Note: the PDK is modified. The flow below ran on IHP SG13G2 with a modified .lib file, in which the cells' delays, pin capacitances and power were randomly rescaled. The results are therefore not those of the original IHP SG13G2. The other PDK files (.lef, .gds, wire RC) are unchanged.

File: src/rtl/semaphore_sequencer_if.sv
// Bundle between the intersection sequencer and its upstream/unit side.
// master: drives run and the per-unit done lines, observes the sequencer outputs.
// slave:  the sequencer itself.
interface semaphore_sequencer_if #(
    parameter int N_UNITS = 2,
    parameter int IDXW    = $clog2(N_UNITS)
);
    logic                run;
    logic [N_UNITS-1:0]  done;
    logic [N_UNITS-1:0]  en;
    logic [N_UNITS-1:0]  next;
    logic [IDXW-1:0]     active;
    logic [1:0]          step;
    logic                busy;
    logic                fault;

    modport master (
        output run, done,
        input  en, next, active, step, busy, fault
    );

    modport slave (
        input  run, done,
        output en, next, active, step, busy, fault
    );
endinterface

File: src/rtl/semaphore_sequencer.sv
// Intersection sequencer: enables all semaphore units, paces the active unit
// through its four light steps with timed single-cycle next pulses, waits for
// that unit's done and hands over round-robin.
// Optional feature: define SEQ_DONE_TIMEOUT_EN to add a sticky done-timeout
// FAULT state; without it WAIT_DONE waits indefinitely and fault is tied 0.
module semaphore_sequencer #(
    parameter int N_UNITS      = 2,
    parameter int T_STEP0      = 8,
    parameter int T_STEP1      = 3,
    parameter int T_STEP2      = 8,
    parameter int T_STEP3      = 2,
    parameter int DONE_TIMEOUT = 16,
    parameter int IDXW         = $clog2(N_UNITS)
) (
    input  logic                   clk,
    input  logic                   reset,
    semaphore_sequencer_if.slave   bus
);

    localparam int TM01    = (T_STEP0 > T_STEP1) ? T_STEP0 : T_STEP1;
    localparam int TM23    = (T_STEP2 > T_STEP3) ? T_STEP2 : T_STEP3;
    localparam int TM_ALL  = (TM01 > TM23) ? TM01 : TM23;
    localparam int CNT_MAX = (TM_ALL > DONE_TIMEOUT) ? TM_ALL : DONE_TIMEOUT;
    localparam int CW      = $clog2(CNT_MAX + 1);
    localparam logic [CW-1:0] CNT_SAT = {CW{1'b1}};

`ifdef SEQ_DONE_TIMEOUT_EN
    typedef enum logic [2:0] {S_IDLE, S_DWELL, S_PULSE, S_WAIT, S_FAULT} state_t;
`else
    typedef enum logic [2:0] {S_IDLE, S_DWELL, S_PULSE, S_WAIT} state_t;
`endif

    state_t              state_q, state_d;
    logic [CW-1:0]       cnt_q, cnt_d;
    logic [1:0]          step_q, step_d;
    logic [IDXW-1:0]     active_q, active_d;
    logic [N_UNITS-1:0]  en_q, en_d;
    logic [N_UNITS-1:0]  next_q, next_d;
    logic                busy_q, busy_d;
    logic                fault_q, fault_d;

    logic [N_UNITS-1:0]  onehot;
    logic [CW-1:0]       cnt_inc;
    logic [CW-1:0]       dwell_end;
    logic                done_active;

    // One-hot decode of the active index, one bit per unit.
    genvar gi;
    generate
        for (gi = 0; gi < N_UNITS; gi++) begin : g_onehot
            assign onehot[gi] = (active_q == IDXW'(gi));
        end
    endgenerate

    // Saturating increment; the counter never wraps back to zero.
    assign cnt_inc     = (cnt_q == CNT_SAT) ? cnt_q : cnt_q + 1'b1;
    assign done_active = bus.done[active_q];

    // Last dwell count for the step whose pulse is pending.
    always_comb begin
        dwell_end = CW'(T_STEP0 - 1);
        case (step_q)
            2'd0: dwell_end = CW'(T_STEP0 - 1);
            2'd1: dwell_end = CW'(T_STEP1 - 1);
            2'd2: dwell_end = CW'(T_STEP2 - 1);
            2'd3: dwell_end = CW'(T_STEP3 - 1);
            default: dwell_end = CW'(T_STEP0 - 1);
        endcase
    end

    // State and output registers; reset is asynchronous.
    always_ff @(posedge clk or posedge reset) begin
        if (reset) begin
            state_q  <= S_IDLE;
            cnt_q    <= '0;
            step_q   <= '0;
            active_q <= '0;
            en_q     <= '0;
            next_q   <= '0;
            busy_q   <= 1'b0;
            fault_q  <= 1'b0;
        end else begin
            state_q  <= state_d;
            cnt_q    <= cnt_d;
            step_q   <= step_d;
            active_q <= active_d;
            en_q     <= en_d;
            next_q   <= next_d;
            busy_q   <= busy_d;
            fault_q  <= fault_d;
        end
    end

    // Next-state logic: run=0 always wins and returns everything to IDLE.
    always_comb begin
        state_d  = state_q;
        cnt_d    = cnt_q;
        step_d   = step_q;
        active_d = active_q;
        if (!bus.run) begin
            state_d  = S_IDLE;
            cnt_d    = '0;
            step_d   = '0;
            active_d = '0;
        end else begin
            case (state_q)
                S_IDLE: begin
                    state_d  = S_DWELL;
                    cnt_d    = '0;
                    step_d   = '0;
                    active_d = '0;
                end
                S_DWELL: begin
                    cnt_d = cnt_inc;
                    if (cnt_q == dwell_end) begin
                        state_d = S_PULSE;
                    end
                end
                S_PULSE: begin
                    cnt_d = '0;
                    if (step_q == 2'd3) begin
                        step_d  = '0;
                        state_d = S_WAIT;
                    end else begin
                        step_d  = step_q + 2'd1;
                        state_d = S_DWELL;
                    end
                end
                S_WAIT: begin
                    if (done_active) begin
                        state_d  = S_DWELL;
                        cnt_d    = '0;
                        active_d = (active_q == IDXW'(N_UNITS - 1)) ? '0 : active_q + 1'b1;
                    end else begin
                        cnt_d = cnt_inc;
`ifdef SEQ_DONE_TIMEOUT_EN
                        if (cnt_q == CW'(DONE_TIMEOUT - 1)) begin
                            state_d = S_FAULT;
                        end
`endif
                    end
                end
`ifdef SEQ_DONE_TIMEOUT_EN
                S_FAULT: begin
                    state_d = S_FAULT;
                end
`endif
                default: begin
                    state_d = S_IDLE;
                end
            endcase
        end
    end

    // Output decode; the pulse lands one edge after the PULSE state, and a
    // PULSE cycle that coincides with run=0 issues nothing.
    always_comb begin
        next_d  = (state_q == S_PULSE && bus.run) ? onehot : '0;
        busy_d  = (state_d != S_IDLE);
`ifdef SEQ_DONE_TIMEOUT_EN
        en_d    = (state_d != S_IDLE && state_d != S_FAULT) ? {N_UNITS{1'b1}} : '0;
        fault_d = (state_d == S_FAULT);
`else
        en_d    = (state_d != S_IDLE) ? {N_UNITS{1'b1}} : '0;
        fault_d = 1'b0;
`endif
    end

    assign bus.en     = en_q;
    assign bus.next   = next_q;
    assign bus.active = active_q;
    assign bus.step   = step_q;
    assign bus.busy   = busy_q;
    assign bus.fault  = fault_q;

endmodule

File: src/flat_wrapper.sv
// flat-port wrapper written by rule: the top's interface ports become plain ports
module semaphore_sequencer_flat 
#(
    parameter int N_UNITS      = 2,
    parameter int T_STEP0      = 8,
    parameter int T_STEP1      = 3,
    parameter int T_STEP2      = 8,
    parameter int T_STEP3      = 2,
    parameter int DONE_TIMEOUT = 16,
    parameter int IDXW         = $clog2(N_UNITS)
)
  (clk, reset, bus_run, bus_done, bus_en, bus_next, bus_active, bus_step, bus_busy, bus_fault);
  semaphore_sequencer_if #(.N_UNITS(N_UNITS), .IDXW(IDXW)) bus_i ();
  input  logic clk;
  input  logic reset;
  input wire logic [$bits(bus_i.run)-1:0] bus_run;
  input wire logic [$bits(bus_i.done)-1:0] bus_done;
  output wire logic [$bits(bus_i.en)-1:0] bus_en;
  output wire logic [$bits(bus_i.next)-1:0] bus_next;
  output wire logic [$bits(bus_i.active)-1:0] bus_active;
  output wire logic [$bits(bus_i.step)-1:0] bus_step;
  output wire logic [$bits(bus_i.busy)-1:0] bus_busy;
  output wire logic [$bits(bus_i.fault)-1:0] bus_fault;
  assign bus_i.run = bus_run;
  assign bus_i.done = bus_done;
  assign bus_en = bus_i.en;
  assign bus_next = bus_i.next;
  assign bus_active = bus_i.active;
  assign bus_step = bus_i.step;
  assign bus_busy = bus_i.busy;
  assign bus_fault = bus_i.fault;
  semaphore_sequencer #(.N_UNITS(N_UNITS), .T_STEP0(T_STEP0), .T_STEP1(T_STEP1), .T_STEP2(T_STEP2), .T_STEP3(T_STEP3), .DONE_TIMEOUT(DONE_TIMEOUT), .IDXW(IDXW)) u_core (.clk(clk), .reset(reset), .bus(bus_i));
endmodule
File: config.mk
export PLATFORM = ihp-sg13g2
export DESIGN_NAME = semaphore_sequencer_flat
export DESIGN_NICKNAME = d
export VERILOG_FILES = /design/src/rtl/semaphore_sequencer_if.sv /design/src/rtl/semaphore_sequencer.sv /design/src/flat_wrapper.sv
export SDC_FILE = /design/constraint.sdc
export NUM_CORES = 1
export LEC_CHECK = 0
export ABC_AREA = 0
export BUFFER_PORTS_ARGS = -buffer_cell sg13g2_buf_2
export CAP_MARGIN = 20
export CORE_AREA = 25 25 88 91
export CTS_BUF_LIST = sg13g2_buf_8
export CTS_CLUSTER_DIAMETER = 50
export DETAILED_ROUTE_END_ITERATION = 12
export DIE_AREA = 0 0 113 116
export LIB_FILES = /design/modified/sg13g2_stdcell_typ_1p20V_25C.lib
export PLACE_DENSITY = 0.51
export SYNTH_ARGS = -nofsm -noshare
export SYNTH_HDL_FRONTEND = slang
export SYNTH_SLANG_ARGS = --single-unit
File: constraint.sdc
create_clock -name clk -period 0.85 [get_ports clk]
set_clock_uncertainty 0.1 [all_clocks]
set_input_delay 0.0425 -clock clk [delete_from_list [all_inputs] [get_ports clk]]
set_output_delay 0.0425 -clock clk [all_outputs]
set_load 0.005 [all_outputs]
File: ihp-sg13g2_excerpts/config.mk
# From ihp-sg13g2/config.mk (excerpt)
# A value set with ?= is a default, which the design's own settings replace.
export DONT_USE_CELLS += \
sg13g2_lgcp_1 \
sg13g2_sighold \
sg13g2_slgcp_1 \
sg13g2_dfrbp_2
export IO_PLACER_V ?= Metal2
export IO_PLACER_H ?= Metal3
export MIN_ROUTING_LAYER    ?= Metal2
export MAX_ROUTING_LAYER    ?= Metal5
File: ihp-sg13g2_excerpts/tech.lef
# From ihp-sg13g2/lef/sg13g2_tech.lef (excerpt)
LAYER Metal1
  TYPE ROUTING ;
  DIRECTION HORIZONTAL ;
  PITCH 0.42 ;
  WIDTH 0.16 ;
END Metal1
LAYER Metal2
  TYPE ROUTING ;
  DIRECTION VERTICAL ;
  PITCH 0.48 ;
  WIDTH 0.20 ;
END Metal2
LAYER Metal3
  TYPE ROUTING ;
  DIRECTION HORIZONTAL ;
  PITCH 0.42 ;
  WIDTH 0.20 ;
END Metal3
LAYER Metal4
  TYPE ROUTING ;
  DIRECTION VERTICAL ;
  PITCH 0.48 ;
  WIDTH 0.20 ;
END Metal4
LAYER Metal5
  TYPE ROUTING ;
  DIRECTION HORIZONTAL ;
  PITCH 0.42 ;
  WIDTH 0.20 ;
END Metal5
# From ihp-sg13g2/lef/sg13g2_stdcell.lef (excerpt)
SITE CoreSite
  CLASS CORE ;
  SIZE 0.48 BY 3.78 ;
END CoreSite
File: ihp-sg13g2_excerpts/setRC.tcl
# From ihp-sg13g2/setRC.tcl (excerpt)
# Resistance in kohm and capacitance in pF, per um of wire. Final timing uses extracted values instead.
set_layer_rc -layer Metal2 -resistance 2.53519E-03 -capacitance 1.69121E-04
set_layer_rc -layer Metal3 -resistance 1.54329E-03 -capacitance 1.82832E-04
set_layer_rc -layer Metal4 -resistance 6.31424E-04 -capacitance 1.66454E-04
set_layer_rc -layer Metal5 -resistance 6.84051E-04 -capacitance 8.57431E-05
set_wire_rc -signal -resistance 2.07259E-03 -capacitance 1.73072E-04
set_wire_rc -clock -resistance 2.48603E-03 -capacitance 1.44812E-04
File: ihp-sg13g2_excerpts/modified/cells.lib
/* modified .lib (not the original values) */
/* An excerpt, not the whole library; the values are the modified ones that the flow read. Cells:
   for some kinds of gate, the type with the most instances after synthesis of the first run. Some
   cells of the worst setup path after layout of the first run are included. Delay tables are given
   for some arcs of that path, cut to the rows and columns near its slews and loads. Where several
   tables fit an arc's edges, the slowest sets its delay; tables that set no delay on this path are
   left out. The other tables are samples, cut to their first index points. Everything else is left
   out. */
/* /design/modified/sg13g2_stdcell_typ_1p20V_25C.lib (modified) */
library (sg13g2_stdcell_typ_1p20V_25C) {
  delay_model : table_lookup;
  capacitive_load_unit (1,pf);
  leakage_power_unit : "1pW";
  time_unit : "1ns";
  voltage_unit : "1V";
  input_threshold_pct_fall : 50;
  input_threshold_pct_rise : 50;
  nom_voltage : 1.2;
  output_threshold_pct_fall : 50;
  output_threshold_pct_rise : 50;
  slew_lower_threshold_pct_fall : 20;
  slew_lower_threshold_pct_rise : 20;
  slew_upper_threshold_pct_fall : 80;
  slew_upper_threshold_pct_rise : 80;
  power_lut_template (POWER_7x7ds1) {
    variable_1 : input_transition_time;
    variable_2 : total_output_net_capacitance;
  }
  lu_table_template (TIMING_DELAY_7x7ds1) {
    variable_1 : input_net_transition;
    variable_2 : total_output_net_capacitance;
  }
  power_lut_template (passive_POWER_7x1ds1) {
    variable_1 : input_transition_time;
  }
  cell (sg13g2_a21oi_1) {
    area : 9.072;
    cell_leakage_power : 107.608;
    pin (Y) {
      direction : "output";
      function : "!((A1*A2)+B1)";
      timing () {
        related_pin : "A1";
        timing_sense : negative_unate;
        timing_type : combinational;
        cell_rise (TIMING_DELAY_7x7ds1) {
          index_1 ("0.0186, 0.0966");
          index_2 ("0.001, 0.0234, 0.039");
          values ( \
            "0.0351826, 0.134027, 0.201552", \
            "0.0544859, 0.158371, 0.226214" \
          );
        }
      }
      internal_power () {
        related_pin : "B1";
        rise_power (POWER_7x7ds1) {
          index_1 ("0.0186, 0.0966, 0.174");
          index_2 ("0.001, 0.0234");
          values ( \
            "0.00449775, 0.00539515", \
            "0.00437853, 0.00489602", \
            "0.00468739, 0.00474249" \
          );
        }
      }
    }
    pin (A1) {
      direction : "input";
      capacitance : 0.00259197;
      rise_capacitance : 0.00256789;
      fall_capacitance : 0.00261605;
    }
    pin (A2) {
      direction : "input";
      capacitance : 0.00262256;
      rise_capacitance : 0.00266241;
      fall_capacitance : 0.00258272;
    }
    pin (B1) {
      direction : "input";
      capacitance : 0.00247533;
      rise_capacitance : 0.00253597;
      fall_capacitance : 0.0024147;
    }
  }
  cell (sg13g2_and2_1) {
    area : 9.072;
    cell_leakage_power : 118.345;
    pin (X) {
      direction : "output";
      function : "(A*B)";
      timing () {
        related_pin : "A";
        timing_sense : positive_unate;
        timing_type : combinational;
        cell_rise (TIMING_DELAY_7x7ds1) {
          index_1 ("0.0186, 0.0966, 0.174");
          index_2 ("0.001, 0.0234, 0.039");
          values ( \
            "0.0828719, 0.168853, 0.223481", \
            "0.123109, 0.210306, 0.26484", \
            "0.149514, 0.237744, 0.29256" \
          );
        }
      }
    }
    pin (A) {
      direction : "input";
      capacitance : 0.00221203;
      rise_capacitance : 0.0022136;
      fall_capacitance : 0.00221044;
    }
    pin (B) {
      direction : "input";
      capacitance : 0.00220642;
      rise_capacitance : 0.00225286;
      fall_capacitance : 0.00215998;
    }
  }
  cell (sg13g2_buf_1) {
    area : 7.2576;
    cell_leakage_power : 82.7377;
    pin (X) {
      direction : "output";
      function : "A";
      timing () {
        related_pin : "A";
        timing_sense : positive_unate;
        timing_type : combinational;
        cell_rise (TIMING_DELAY_7x7ds1) {
          index_1 ("0.0186, 0.0966, 0.174");
          index_2 ("0.001, 0.0234, 0.039");
          values ( \
            "0.0352876, 0.0818736, 0.112813", \
            "0.0589118, 0.105952, 0.136941", \
            "0.0736895, 0.121253, 0.152184" \
          );
        }
      }
    }
    pin (A) {
      direction : "input";
      capacitance : 0.00233129;
      rise_capacitance : 0.00236151;
      fall_capacitance : 0.00230107;
    }
  }
  cell (sg13g2_dfrbpq_1) {
    area : 48.9888;
    cell_leakage_power : 316.52;
    pin (Q) {
      direction : "output";
      function : "IQ";
      timing () {
        related_pin : "CLK";
        timing_sense : non_unate;
        timing_type : rising_edge;
        cell_rise (TIMING_DELAY_7x7ds1) {
          index_1 ("0.0186, 0.0966");
          index_2 ("0.001, 0.0234, 0.039");
          values ( \
            "0.10004, 0.141796, 0.169518", \
            "0.124085, 0.166209, 0.194006" \
          );
        }
      }
    }
    pin (CLK) {
      direction : "input";
      capacitance : 0.00232653;
      rise_capacitance : 0.00249425;
      fall_capacitance : 0.00213085;
      internal_power () {
        rise_power (passive_POWER_7x1ds1) {
          index_1 ("0.0186, 0.0966");
          values ( \
            "0.0216517, 0.0208946" \
          );
        }
      }
    }
    pin (D) {
      direction : "input";
      capacitance : 0.00119248;
      rise_capacitance : 0.00118401;
      fall_capacitance : 0.00120096;
    }
    pin (RESET_B) {
      direction : "input";
      capacitance : 0.00427279;
      rise_capacitance : 0.00428114;
      fall_capacitance : 0.00426584;
    }
    ff (IQ,IQN) {
      clear : "RESET_B'";
      clocked_on : "CLK";
      next_state : "D";
    }
  }
  cell (sg13g2_inv_1) {
    area : 5.4432;
    cell_leakage_power : 71.8236;
    pin (Y) {
      direction : "output";
      function : "!(A)";
      timing () {
        related_pin : "A";
        timing_sense : negative_unate;
        timing_type : combinational;
        cell_rise (TIMING_DELAY_7x7ds1) {
          index_1 ("0.0186, 0.0966");
          index_2 ("0.001, 0.0234");
          values ( \
            "0.0217986, 0.0899907", \
            "0.0422234, 0.135022" \
          );
        }
      }
    }
    pin (A) {
      direction : "input";
      capacitance : 0.00235131;
      rise_capacitance : 0.00239374;
      fall_capacitance : 0.00230888;
    }
  }
  cell (sg13g2_mux2_1) {
    area : 18.144;
    cell_leakage_power : 204.461;
    pin (X) {
      direction : "output";
      function : "(!S*A0)+(S*A1)";
      timing () {
        related_pin : "S";
        timing_sense : negative_unate;
        timing_type : combinational;
        when : "(A0 * !A1)";
        cell_fall (TIMING_DELAY_7x7ds1) {
          index_1 ("0.0186, 0.0966");
          index_2 ("0.001, 0.0234, 0.039");
          values ( \
            "0.102569, 0.151466, 0.1782", \
            "0.127274, 0.176118, 0.202942" \
          );
        }
      }
    }
    pin (A0) {
      direction : "input";
      capacitance : 0.00244688;
      rise_capacitance : 0.00248425;
      fall_capacitance : 0.00240951;
    }
    pin (A1) {
      direction : "input";
      capacitance : 0.00253846;
      rise_capacitance : 0.00257567;
      fall_capacitance : 0.00250124;
    }
    pin (S) {
      direction : "input";
      capacitance : 0.00444427;
      rise_capacitance : 0.004485;
      fall_capacitance : 0.00440355;
    }
  }
  cell (sg13g2_nand2_1) {
    area : 7.2576;
    cell_leakage_power : 95.8698;
    pin (Y) {
      direction : "output";
      function : "!(A*B)";
      timing () {
        related_pin : "B";
        timing_sense : negative_unate;
        timing_type : combinational;
        cell_rise (TIMING_DELAY_7x7ds1) {
          index_1 ("0.0186, 0.0966, 0.174");
          index_2 ("0.001, 0.0234");
          values ( \
            "0.0195945, 0.0667754", \
            "0.0386551, 0.09877", \
            "0.048794, 0.124394" \
          );
        }
      }
    }
    pin (A) {
      direction : "input";
      capacitance : 0.00259734;
      rise_capacitance : 0.00263488;
      fall_capacitance : 0.0025598;
    }
    pin (B) {
      direction : "input";
      capacitance : 0.00268031;
      rise_capacitance : 0.00278643;
      fall_capacitance : 0.00257418;
    }
  }
  cell (sg13g2_nand3_1) {
    area : 9.072;
    pin (Y) {
      direction : "output";
      function : "!(A*B*C)";
      timing () {
        related_pin : "C";
        timing_sense : negative_unate;
        timing_type : combinational;
        cell_fall (TIMING_DELAY_7x7ds1) {
          index_1 ("0.0186, 0.0966");
          index_2 ("0.001, 0.0234, 0.039");
          values ( \
            "0.0422918, 0.14246, 0.211228", \
            "0.0613407, 0.165585, 0.234721" \
          );
        }
      }
    }
    pin (A) {
      direction : "input";
      capacitance : 0.00259179;
      rise_capacitance : 0.00262417;
      fall_capacitance : 0.00255942;
    }
    pin (B) {
      direction : "input";
      capacitance : 0.00270854;
      rise_capacitance : 0.00280342;
      fall_capacitance : 0.00261366;
    }
    pin (C) {
      direction : "input";
      capacitance : 0.00268125;
      rise_capacitance : 0.00279023;
      fall_capacitance : 0.00257228;
    }
  }
  cell (sg13g2_nor3_1) {
    area : 9.072;
    cell_leakage_power : 58.9521;
    pin (Y) {
      direction : "output";
      function : "!(A+B+C)";
      timing () {
        related_pin : "A";
        timing_sense : negative_unate;
        timing_type : combinational;
        cell_rise (TIMING_DELAY_7x7ds1) {
          index_1 ("0.0966, 0.174");
          index_2 ("0.001, 0.0234");
          values ( \
            "0.0808486, 0.239357", \
            "0.0931181, 0.2565" \
          );
        }
      }
      internal_power () {
        related_pin : "C";
        rise_power (POWER_7x7ds1) {
          index_1 ("0.0186, 0.0966, 0.174");
          index_2 ("0.001, 0.0234");
          values ( \
            "0.00480725, 0.00533605", \
            "0.00458879, 0.00498887", \
            "0.00477937, 0.00489862" \
          );
        }
      }
    }
    pin (A) {
      direction : "input";
      capacitance : 0.00234856;
      rise_capacitance : 0.0023167;
      fall_capacitance : 0.00238042;
    }
    pin (B) {
      direction : "input";
      capacitance : 0.00235736;
      rise_capacitance : 0.00234987;
      fall_capacitance : 0.00236487;
    }
    pin (C) {
      direction : "input";
      capacitance : 0.00226103;
      rise_capacitance : 0.00232142;
      fall_capacitance : 0.00220065;
    }
  }
  cell (sg13g2_o21ai_1) {
    area : 9.072;
    cell_leakage_power : 107.644;
    pin (Y) {
      direction : "output";
      function : "!((A1+A2)*B1)";
      timing () {
        related_pin : "A1";
        timing_sense : negative_unate;
        timing_type : combinational;
        cell_rise (TIMING_DELAY_7x7ds1) {
          index_1 ("0.0186, 0.0966");
          index_2 ("0.001, 0.0234");
          values ( \
            "0.0648363, 0.216918", \
            "0.0924879, 0.248351" \
          );
        }
      }
    }
    pin (A1) {
      direction : "input";
      capacitance : 0.00340527;
      rise_capacitance : 0.00349882;
      fall_capacitance : 0.00331171;
    }
    pin (A2) {
      direction : "input";
      capacitance : 0.00337401;
      rise_capacitance : 0.00356282;
      fall_capacitance : 0.0031852;
    }
    pin (B1) {
      direction : "input";
      capacitance : 0.00324173;
      rise_capacitance : 0.00333262;
      fall_capacitance : 0.00315084;
    }
  }
  cell (sg13g2_tielo) {
    area : 7.2576;
    cell_leakage_power : 46.2784;
    pin (L_LO) {
      direction : "output";
      function : "0";
    }
  }
  cell (sg13g2_xnor2_1) {
    area : 14.5152;
    cell_leakage_power : 190.872;
    pin (Y) {
      direction : "output";
      function : "!(A^B)";
      timing () {
        related_pin : "A";
        timing_sense : non_unate;
        timing_type : combinational;
        cell_rise (TIMING_DELAY_7x7ds1) {
          index_1 ("0.0186, 0.0966, 0.174");
          index_2 ("0.001, 0.0234, 0.039");
          values ( \
            "0.0407971, 0.139811, 0.20726", \
            "0.0614534, 0.163937, 0.231659", \
            "0.0742854, 0.184775, 0.253082" \
          );
        }
      }
    }
    pin (A) {
      direction : "input";
      capacitance : 0.00455365;
      rise_capacitance : 0.00458053;
      fall_capacitance : 0.00452677;
    }
    pin (B) {
      direction : "input";
      capacitance : 0.00412153;
      rise_capacitance : 0.00413878;
      fall_capacitance : 0.00410428;
    }
  }
}
The following results are with the modified .lib, not the original.
== Use of the excerpt's cells after synthesis of the first run ==
Cells by type
  dfrbpq_1: count 13, area of all instances 636.9 sq um
  a21oi_1: count 10, area of all instances 90.7 sq um
  nand2_1: count 6, area of all instances 43.5 sq um
  nor3_1: count 5, area of all instances 45.4 sq um
  nand3_1: count 4, area of all instances 36.3 sq um
  buf_1: count 4, area of all instances 29.0 sq um
  inv_1: count 4, area of all instances 21.8 sq um
  and2_1: count 3, area of all instances 27.2 sq um
  o21ai_1: count 3, area of all instances 27.2 sq um
  xnor2_1: count 2, area of all instances 29.0 sq um
  mux2_1: count 1, area of all instances 18.1 sq um
  tielo: count 1, area of all instances 7.3 sq um
  other types (7): count 15, area of all instances 141.5 sq um
  all cells: count 71, area of all instances 1154.0 sq um

== Slew, load and delay along the final worst setup path of the first run ==
Loads are pin plus wire capacitance. Wire resistance can move a delay away from a plain table lookup.
Start of the path
  path type: reg-to-reg
  launch clock arrival: 0.0858 ns
Arc by arc
  dfrbpq_1: arc CLK to Q, transitions rise to rise, wire delay to the input 0.0000 ns, slew at the input 0.0190 ns, fanout 6, load capacitance 0.0229 pF, cell delay 0.1408 ns
  mux2_1: arc S to X, transitions rise to fall, wire delay to the input 0.0002 ns, slew at the input 0.0636 ns, fanout 2, load capacitance 0.0067 pF, cell delay 0.1292 ns
  nand2_1: arc B to Y, transitions fall to rise, wire delay to the input 0.0001 ns, slew at the input 0.0325 ns, fanout 1, load capacitance 0.0035 pF, cell delay 0.0285 ns
  nand3_1: arc C to Y, transitions rise to fall, wire delay to the input 0.0000 ns, slew at the input 0.0234 ns, fanout 5, load capacitance 0.0210 pF, cell delay 0.1328 ns
  nor3_1: arc A to Y, transitions fall to rise, wire delay to the input 0.0004 ns, slew at the input 0.1448 ns, fanout 1, load capacitance 0.0021 pF, cell delay 0.0966 ns
At the end point
  arrival time: 0.6144 ns
  required time: 0.7562 ns
  slack: 0.1418 ns

The following results are with the modified .lib, not the original.
==> results.cfg, run 1 <==
[cts]
post_cts_resized = 0
clkTransAtPathRegs_ps = 20
numClockSinks = 13
clock-root-buffer = sg13g2_buf_8
cts_hold_buffers = 1
numCtsBuffers = 3
cts-root-to-sink-buffers = 2
postCtsSetupRepairBufs = 0
clk_latency_ps = 90
cts.htree.levels = 1
cts_tree = built

[detailed_routing]
drtIter0Drc = 26
detail-route-antenna-nets = 0
drt_wl_total_um = 1940
metal4WireLength_um = 0
route.vias.total = 495
detailroute.wirelength.metal3_um = 867
metal2Wirelength_um = 1080
remaining_design_rule_violation_count = 0
viasPerCell = 5.76
drt_wl_cell_um = 22.6
detailedRoute.firstPassIterationCount = 3

[floorplan]
floorplan.tapcells = 0
die_area_um2 = 13100
fp.dieH_um = 116
io-pin-count = 14
row_count = 17
floorplan.die.width_um = 113
initial_core_util = 0.288
core_area_um2 = 4010

[synthesis]
synth_sequential_area_ratio = 0.552
yosys.area.top_type_share = 0.552
postSynthRegisterBits = 13
synth_cells = 71
synth_area_per_cell_um2 = 16.3
yosysWarnings = 1
synth_top_area_cell = sg13g2_dfrbpq_1
synth_cell_types = 19
synth_area_leaders = sg13g2_dfrbpq_1 (55%), sg13g2_a21oi_1 (7.9%), sg13g2_nor3_1 (3.9%), sg13g2_nand2_1 (3.8%), sg13g2_nand2b_1 (3.1%)
netlist_area_um2 = 1150
syn-num-nets = 76

[power_and_ir_drop]
power.total_w = 0.00224
power.leakage_nw = 136
power.ir.vdd_worst_mv = 7.03
p_per_area_nw_per_um2 = 1660

[final_layout]
insertedDiodeCount = 0
final_layout_size_suffix_gt1_frac = 0.198
synthToLayoutAreaGrowth_pct = 16.8
final_cell_mix = sg13g2_dfrbpq_1 (13), sg13g2_buf_2 (12), sg13g2_a21oi_1 (10)
multi_input_area_um2 = 452
layout_commonest_cell = sg13g2_dfrbpq_1
post_layout_net_count = 92
stdcell_count = 86
fillerInstances = 272
final-seq-area_um2 = 637

[critical_path]
critPathTopFamily = simple AND/OR/NAND/NOR gates
worst-path-max-fanout = 6
path_cells = mux2_1 > nand2_1 > nand3_1 > nor3_1
timing.critical_path.buf_inv = 0
timing_worst_setup_path_type = reg -> reg
worst_ep_arrival_time_ps = 610
cp-end-kind = flip-flop
critical_path_start_type = flip-flop
cp.required_ps = 760
cp_slowest_stage_delay_ps = 140
cp_slowest_cell = sg13g2_dfrbpq_1

[grt]
grt_pass1_vias = 510
globalRouteOverflowTotal = 0
grt_start_max_net_pins = 9
grt_first_pass_wirelength_um = 3130
antenna_violations_before_repair = 0
grt.total_usage = 0.0220

[timing]
final-max-slew-violation-count = 0
fin_crit_sh = 0.833
final.hold.worst_slack_ps = 7.10
grt_setup_unrepaired = false
max_slew.worst_pin.slew_ps = 145
finalHoldViolations = 0
maximum_frequency_from_static_timing_analysis_mhz = 1410
post-route-worst-setup-slack_ps = 142
pins_over_their_fanout_limit = 0
finalCriticalPeriod_ps = 708
slew-limit-headroom = 0.942
timing.setup.tns_ps = 0
setup_viol_count_final = 0

[worst_hold_path]
hp-class = in -> reg

[placement]
dpl_worst_slack_ps = 134
dp.cells = 81
io_buffer_count = 12
sum_of_net_half_perimeters_after_detailed_placement_um = 1490
globalplace.congestion = 0.484

[status]
status = complete, no violations

[flow_run]
max-cap-violations = 0
[stage by stage]
| stage | instance area, um^2 | utilization |
|---|---|---|
| 3_3_place_gp | 1260 | 0.313 |
| 6_report | 1350 | 0.336 |
| 4_1_cts | 1350 | 0.336 |
| 2_1_floorplan | 1150 | - |
| 5_1_grt | 1350 | 0.336 |
| 3_5_place_dp | 1260 | 0.313 |
[synth_stat cells]
master / count
sg13g2_nand2_1: 6
sg13g2_tielo: 1
sg13g2_inv_2: 1
sg13g2_nand2b_1: 4
sg13g2_xnor2_1: 2
sg13g2_nand3_1: 4
sg13g2_nor3_1: 5
sg13g2_and2_1: 3
sg13g2_buf_1: 4
sg13g2_inv_1: 4
sg13g2_nor2b_1: 2
sg13g2_a21oi_1: 10
sg13g2_nand4_1: 3
sg13g2_xor2_1: 1
sg13g2_nor2_1: 3
sg13g2_dfrbpq_1: 13
sg13g2_o21ai_1: 3
sg13g2_mux2_1: 1
sg13g2_nor4_1: 1
[path summary, 6_finish.rpt]
path / from / end / slack (ps) / cells past startpoint
min in group asynchronous: reset / u_core.cnt_q[0]$_DFFE_PP0P_ / 90 / 2
hold / removal: bus_done[1] / u_core.bus.active$_DFFE_PP0P_ / 7 / 4
setup / recovery: u_core.bus.active$_DFFE_PP0P_ / u_core.cnt_q[2]$_DFFE_PP0P_ / 140 / 4
setup reg to reg: u_core.bus.active$_DFFE_PP0P_ / u_core.cnt_q[2]$_DFFE_PP0P_ / 140 / 4
hold reg to reg: u_core.bus.active$_DFFE_PP0P_ / u_core.bus.next[0]$_DFF_PP0_ / 100 / 1
max in group asynchronous: reset / u_core.bus.active$_DFFE_PP0P_ / 440 / 3
[sequential cells by signal, indices dropped and copies added, names as in the netlist]
register and count:
u_core.state_q 2, u_core.cnt_q 5, u_core.bus.en 1, u_core.bus.next 2, u_core.bus.active 1, u_core.bus.step 2
[layout make-up]
cell class	count	area share
multi-input combinational	48	0.335
clock buffer	3	0.0525
timing repair buffer	15	0.109
sequential	13	0.472
inverter	5	0.0215
tie	1	0.00538
clock inverter	1	0.00404
[worst min-delay path: cells and delay by family]
kind,cells,cell delay (ps)
AO/OA/AOI/OAI,2,70
buffers and inverters,1,40
AND/OR/NAND/NOR,1,20
[report_power, final]
group / internal (W) / switching [W]
clock: 0.000402 / 0.000132
sequential: 0.00164 / 0.00000639
combinational: 0.0000319 / 0.0000230
[logic make-up (layout without fill, tap and decap cells)]
kind of cell,Yosys count,after routing,share of synthesized area
simple gates,31,31,0.236
compound gates,13,13,0.102
flops,13,13,0.552
buf+inv,9,24,0.0503
xor+xnor,3,3,0.0377
other cells,1,1,0.00629
mux,1,1,0.0157
[per-layer routing]
metal	share of wire	GRT usage	vias to the layer above
Metal1	-	-	277
Metal2	0.55	0.0577	218
Metal3	0.45	0.0328	0
Metal4	0	0	0
Metal5	0	0	-
Power figures use the tool's default switching activity.
==> run 2: changes to the inputs <==
==> constraint.sdc (replaced) <==
create_clock -name clk -period 0.8 [get_ports clk]
set_clock_uncertainty 0.1 [all_clocks]
set_input_delay 0.04 -clock clk [delete_from_list [all_inputs] [get_ports clk]]
set_output_delay 0.04 -clock clk [all_outputs]
set_load 0.005 [all_outputs]
The following results are with the modified .lib, not the original.
==> run 2 against run 1 <==
  * Utilization is 0.59 points higher
  * Via count grew 9.3%
  * Sequential share of layout area shrank 0.81 points
  * Final area grew 1.7%
  * Clock power rose by 8.4%
  * Register-to-register slack got worse by 30 ps
  * First-iteration DRC count grew 69%
  * Sequential cell count did not move
  * Clock-buffer cell count stayed put
  * Non-clock buffer count grew 1
  * Die area unchanged
  * Critical endpoint is now u_core.state_q[1]$_DFF_PP0_
==> results.cfg, run 2 (synthesized netlist as in run 1, its figures left out) <==
[floorplan]
fp.dieH_um = 116
initial_core_util = 0.288
floorplan.tapcells = 0
core_area_um2 = 4010
row_count = 17
io-pin-count = 14
die_area_um2 = 13100
floorplan.die.width_um = 113

[critical_path]
cp-end-kind = flip-flop
critical_path_start_type = primary input
cp.required_ps = 710
worst-path-max-fanout = 5
setup.reg_to_reg.worst_slack_ps = 110
worst_ep_arrival_time_ps = 600
timing_worst_setup_path_type = in -> reg

[detailed_routing]
route.vias.total = 541
remaining_design_rule_violation_count = 0
viasPerCell = 6.22
detailedRoute.firstPassIterationCount = 4
drt_wl_total_um = 2110
drtIter0Drc = 44
drt_wl_cell_um = 24.2
detail-route-antenna-nets = 0

[power_and_ir_drop]
seq_power_share = 0.731
power_report.internal_total_w = 0.00221
power.ir.vdd_worst_mv = 6.84
combinationalPowerShare = 0.027
p_per_area_nw_per_um2 = 1750
sw_frac_of_total = 0.0768
clockPowerShare = 0.242
power.net_switching_w = 0.000184
power.leakage_nw = 135

[cts]
clock-root-buffer = sg13g2_buf_8
cts.htree.levels = 1
post_cts_resized = 0
cts_tree = built
numClockSinks = 13
cts-root-to-sink-buffers = 2
clkTransAtPathRegs_ps = 20
clk_latency_ps = 90
numCtsBuffers = 3

[final_layout]
post_layout_net_count = 93
largest_reg_flops = 5
stdcell_area_um2 = 1370
layout_commonest_cell = sg13g2_dfrbpq_1
max_flop_register = u_core.cnt_q
insertedDiodeCount = 0
fillerInstances = 264
final_cell_mix = sg13g2_dfrbpq_1 (13), sg13g2_buf_2 (12), sg13g2_a21oi_1 (10)
finalCoreUtilization = 0.342
final_layout_size_suffix_gt1_frac = 0.207
synthToLayoutAreaGrowth_pct = 18.9

[grt]
grt_start_max_net_pins = 9
globalRouteOverflowTotal = 0
antenna_violations_before_repair = 0
grt_pass1_vias = 524
grt_first_pass_wirelength_um = 3310
grt.total_usage = 0.0238

[placement]
io_buffer_count = 12
placed_area_um2 = 1260
sum_of_net_half_perimeters_after_detailed_placement_um = 1560
globalplace.congestion = 0.485

[timing]
maximum_frequency_from_static_timing_analysis_mhz = 1440
max_slew.worst_pin.slew_ps = 169
slew-limit-headroom = 0.933
grt_setup_unrepaired = false
pins_over_their_fanout_limit = 0
finalHoldViolations = 0
finalCriticalPeriod_ps = 692
timing.setup.tns_ps = 0
setup_viol_count_final = 0
final-max-slew-violation-count = 0
fin_crit_sh = 0.865

[worst_hold_path]
hp-class = in -> reg

[status]
status = complete, no violations

[flow_run]
max-cap-violations = 0
run 2: cell count changes in the layout (fill, tap and decap cells not counted):
| cell | previous run | this run |
|---|---|---|
| sg13g2_buf_8 | 3 | 4 |
run 2: final timing paths:
path | from | endpoint | cells after the start
worst max-delay path | bus_run | u_core.state_q[1]$_DFF_PP0_ | 6
worst min-delay path | bus_done[1] | u_core.bus.active$_DFFE_PP0P_ | 4
worst max register to register | u_core.bus.active$_DFFE_PP0P_ | u_core.cnt_q[2]$_DFFE_PP0P_ | 5
worst min register to register | u_core.bus.active$_DFFE_PP0P_ | u_core.bus.next[0]$_DFF_PP0_ | 1
max in group asynchronous | reset | u_core.bus.next[1]$_DFF_PP0_ | 3
min in group asynchronous | reset | u_core.cnt_q[1]$_DFFE_PP0P_ | 2
run 2: per-stage QoR:
step	instances	setup slack [ps]	power (W)	hold slack (ps)
finish	87	108	0.00239	11.6
global route	87	54.3	0.00244	14.7
CTS	86	87.7	0.00240	4.87
detailed placement	81	95.7	0.00182	25.4
global placement	81	98.7	0.00182	23.5
floorplan	71	152	0.00179	-5.12
run 2: routing by layer:
layer / up-vias / track usage / routed length (um)
Metal5: - / 0 / 0
Metal4: 0 / 0 / 35
Metal3: 6 / 0.0370 / 975
Metal2: 258 / 0.0605 / 1100
Metal1: 277 / - / -
run 2: cell type report:
type                            count  area, um^2  share of cell area
Sequential cell                    13         637               0.464
Multi-Input combinational cell     48         452               0.329
Timing Repair Buffer               16         171               0.124
Clock buffer                        3        70.8              0.0516
Inverter                            5        29.0              0.0212
Tie cell                            1        7.26             0.00529
Clock inverter                      1        5.44             0.00397
run 2: what timing repair did:
item,in CTS,in global routing
hold buffers,1,0
hold endpoints to repair,2,0
setup buffers,0,1
endpoints found under the setup margin,0,1
run 2: critical path, cell delays in order:
cell	delay [ps]
sg13g2_dlygate4sd3_1	250
sg13g2_buf_2	70
sg13g2_nand2_1	60
sg13g2_nor3_1	90
sg13g2_a21oi_1	40
sg13g2_a21oi_1	50
run 2: power by group through the flow:
stage	clock [W]	sequential, W	combinational [W]
global placement	0	0.00176	0.0000574
CTS	0.000589	0.00175	0.0000618
global route	0.000615	0.00175	0.0000717
floorplan	0	0.00176	0.0000282
finish	0.000580	0.00175	0.0000656
detailed placement	0	0.00176	0.0000571
==> run 3: changes to the inputs <==
--- a/config.mk
+++ b/config.mk
@@ -15,6 +15,7 @@
 export DIE_AREA = 0 0 113 116
 export LIB_FILES = /design/modified/sg13g2_stdcell_typ_1p20V_25C.lib
 export PLACE_DENSITY = 0.51
+export REMOVE_ABC_BUFFERS = 1
 export SYNTH_ARGS = -nofsm -noshare
 export SYNTH_HDL_FRONTEND = slang
 export SYNTH_SLANG_ARGS = --single-unit
The following results are with the modified .lib, not the original.
==> run 3 against run 2 <==
  * Final area down 1.7%
  * Wire length down 8.2%
  * Register-to-register slack about the same
  * Critical path depth down 2
  * First-iteration DRC count up 91%
  * Die area unchanged
  * Clock-buffer cell count unchanged
  * Largest cell class unchanged
  * Highest routed layer unchanged
==> results.cfg, run 3 (synthesized netlist as in run 1, its figures left out) <==
[cts]
clkTransAtPathRegs_ps = 20
cts_hold_buffers = 1
postCtsSetupRepairBufs = 0
numClockSinks = 13
cts.htree.levels = 1
cts_tree = built
post_cts_resized = 0
clock-root-buffer = sg13g2_buf_8
numCtsBuffers = 3
cts-root-to-sink-buffers = 2
clk_latency_ps = 90

[timing]
grt_setup_unrepaired = false
timing.setup.tns_ps = 0
fin_crit_sh = 0.874
pins_over_their_fanout_limit = 0
final.hold.worst_slack_ps = 6.72
final-max-slew-violation-count = 0
setup_viol_count_final = 0
max_slew.worst_pin.slew_ps = 152
finalCriticalPeriod_ps = 699
finalHoldViolations = 0
slew-limit-headroom = 0.939
maximum_frequency_from_static_timing_analysis_mhz = 1430

[final_layout]
largest_reg_flops = 5
insertedDiodeCount = 0
fillerInstances = 279
post_layout_net_count = 92
final_cell_mix = sg13g2_dfrbpq_1 (13), sg13g2_buf_2 (12), sg13g2_a21oi_1 (10)
synthToLayoutAreaGrowth_pct = 16.8
max_flop_register = u_core.cnt_q
stdcell_count = 86
layout_commonest_cell = sg13g2_dfrbpq_1
final_layout_size_suffix_gt1_frac = 0.198

[worst_hold_path]
hp-class = in -> reg
hp-start = bus_done[1]
hold_path_end = u_core.bus.active$_DFFE_PP0P_
min_path_cells = 4

[placement]
globalplace.congestion = 0.476
io_buffer_count = 12
dp.cells = 81
sum_of_net_half_perimeters_after_detailed_placement_um = 1510

[critical_path]
timing_worst_setup_path_type = reg -> reg
r2r-end = u_core.cnt_q[3]$_DFFE_PP0P_
worst-path-max-fanout = 6
critical_path_start_type = flip-flop
worstReg2RegStart = u_core.bus.active$_DFFE_PP0P_
ff2ff_path_depth = 4
cp.required_ps = 700
setup.reg_to_reg.worst_slack_ps = 100
cp-end-kind = flip-flop
worst_ep_arrival_time_ps = 600

[grt]
grt.total_usage = 0.0213
antenna_violations_before_repair = 0
grt_pass1_vias = 498
grt_start_max_net_pins = 9
grt_first_pass_wirelength_um = 3070
globalRouteOverflowTotal = 0

[flow_run]
max-cap-violations = 0

[detailed_routing]
viasPerCell = 5.74
drtIter0Drc = 84
route.vias.total = 494
drt_wl_cell_um = 22.5
remaining_design_rule_violation_count = 0
detailedRoute.firstPassIterationCount = 4
drt_wl_total_um = 1930
detail-route-antenna-nets = 0

[floorplan]
initial_core_util = 0.288
die_area_um2 = 13100
row_count = 17
floorplan.tapcells = 0
fp.dieH_um = 116
core_area_um2 = 4010
floorplan.die.width_um = 113
io-pin-count = 14

[power_and_ir_drop]
p_per_area_nw_per_um2 = 1760
seq_power_share = 0.736
clockPowerShare = 0.240
sw_frac_of_total = 0.0733
combinationalPowerShare = 0.024
power.net_switching_w = 0.000174
power_report.internal_total_w = 0.00220
power.ir.vdd_worst_mv = 3.84
power.leakage_nw = 134

[status]
status = complete, no violations
-- run 3: cell types whose count changed in the layout (fill, tap and decap cells not counted) --
cell | previous run | this run
sg13g2_buf_8 | 4 | 3
-- run 3: power by group through the flow --
stage / combinational, W / sequential, W / clock (W)
after global routing: 0.0000627 / 0.00175 / 0.000614
final: 0.0000567 / 0.00175 / 0.000571
after CTS: 0.0000571 / 0.00175 / 0.000582
after floorplan: 0.0000226 / 0.00176 / 0
after global placement: 0.0000528 / 0.00176 / 0
after detailed placement: 0.0000525 / 0.00176 / 0
-- run 3: worst max-delay path, cell delays in order (launching register included) --
cell and delay [ps]:
sg13g2_dfrbpq_1 140, sg13g2_mux2_1 130, sg13g2_nand2_1 30, sg13g2_nand3_1 120
sg13g2_nor3_1 100
-- run 3: layout make-up --
cell class | instances | area [um^2] | share of cell area
tie cells | 1 | 7.26 | 0.00538
repair buffers | 15 | 147 | 0.109
flip-flops and latches | 13 | 637 | 0.472
multi-input cells | 48 | 452 | 0.335
clock inverters | 1 | 5.44 | 0.00404
clock buffers | 3 | 70.8 | 0.0525
inverters | 5 | 29.0 | 0.0215
-- run 3: routing by layer --
metal,GRT usage,share of wire,routed length (um)
Metal3,0.0294,0.40,770
Metal2,0.0587,0.59,1150
Metal4,0,0.0067,13
Metal5,0,0,0
-- run 3: worst max-delay path by stage --
stage	startpoint	end	slack, ps	cells after the start
finish	u_core.bus.active$_DFFE_PP0P_	u_core.cnt_q[3]$_DFFE_PP0P_	100	4
global route	u_core.bus.active$_DFFE_PP0P_	u_core.cnt_q[2]$_DFFE_PP0P_	30	4
CTS	u_core.bus.active$_DFFE_PP0P_	u_core.cnt_q[3]$_DFFE_PP0P_	90	4
detailed placement	u_core.bus.active$_DFFE_PP0P_	u_core.cnt_q[3]$_DFFE_PP0P_	90	4
global placement	u_core.bus.active$_DFFE_PP0P_	u_core.cnt_q[2]$_DFFE_PP0P_	100	4
floorplan	u_core.state_q[0]$_DFF_PP0_	u_core.state_q[0]$_DFF_PP0_	150	4
-- run 3: stage by stage --
step                total power [W]  worst slack, ps  instance area [um^2]  utilization
global route                0.00243             26.8                  1350        0.336
global placement            0.00181             99.5                  1260        0.313
floorplan                   0.00178              152                  1120            -
finish                      0.00238              101                  1350        0.336
CTS                         0.00239             90.0                  1350        0.336
detailed placement          0.00181             92.3                  1260        0.313
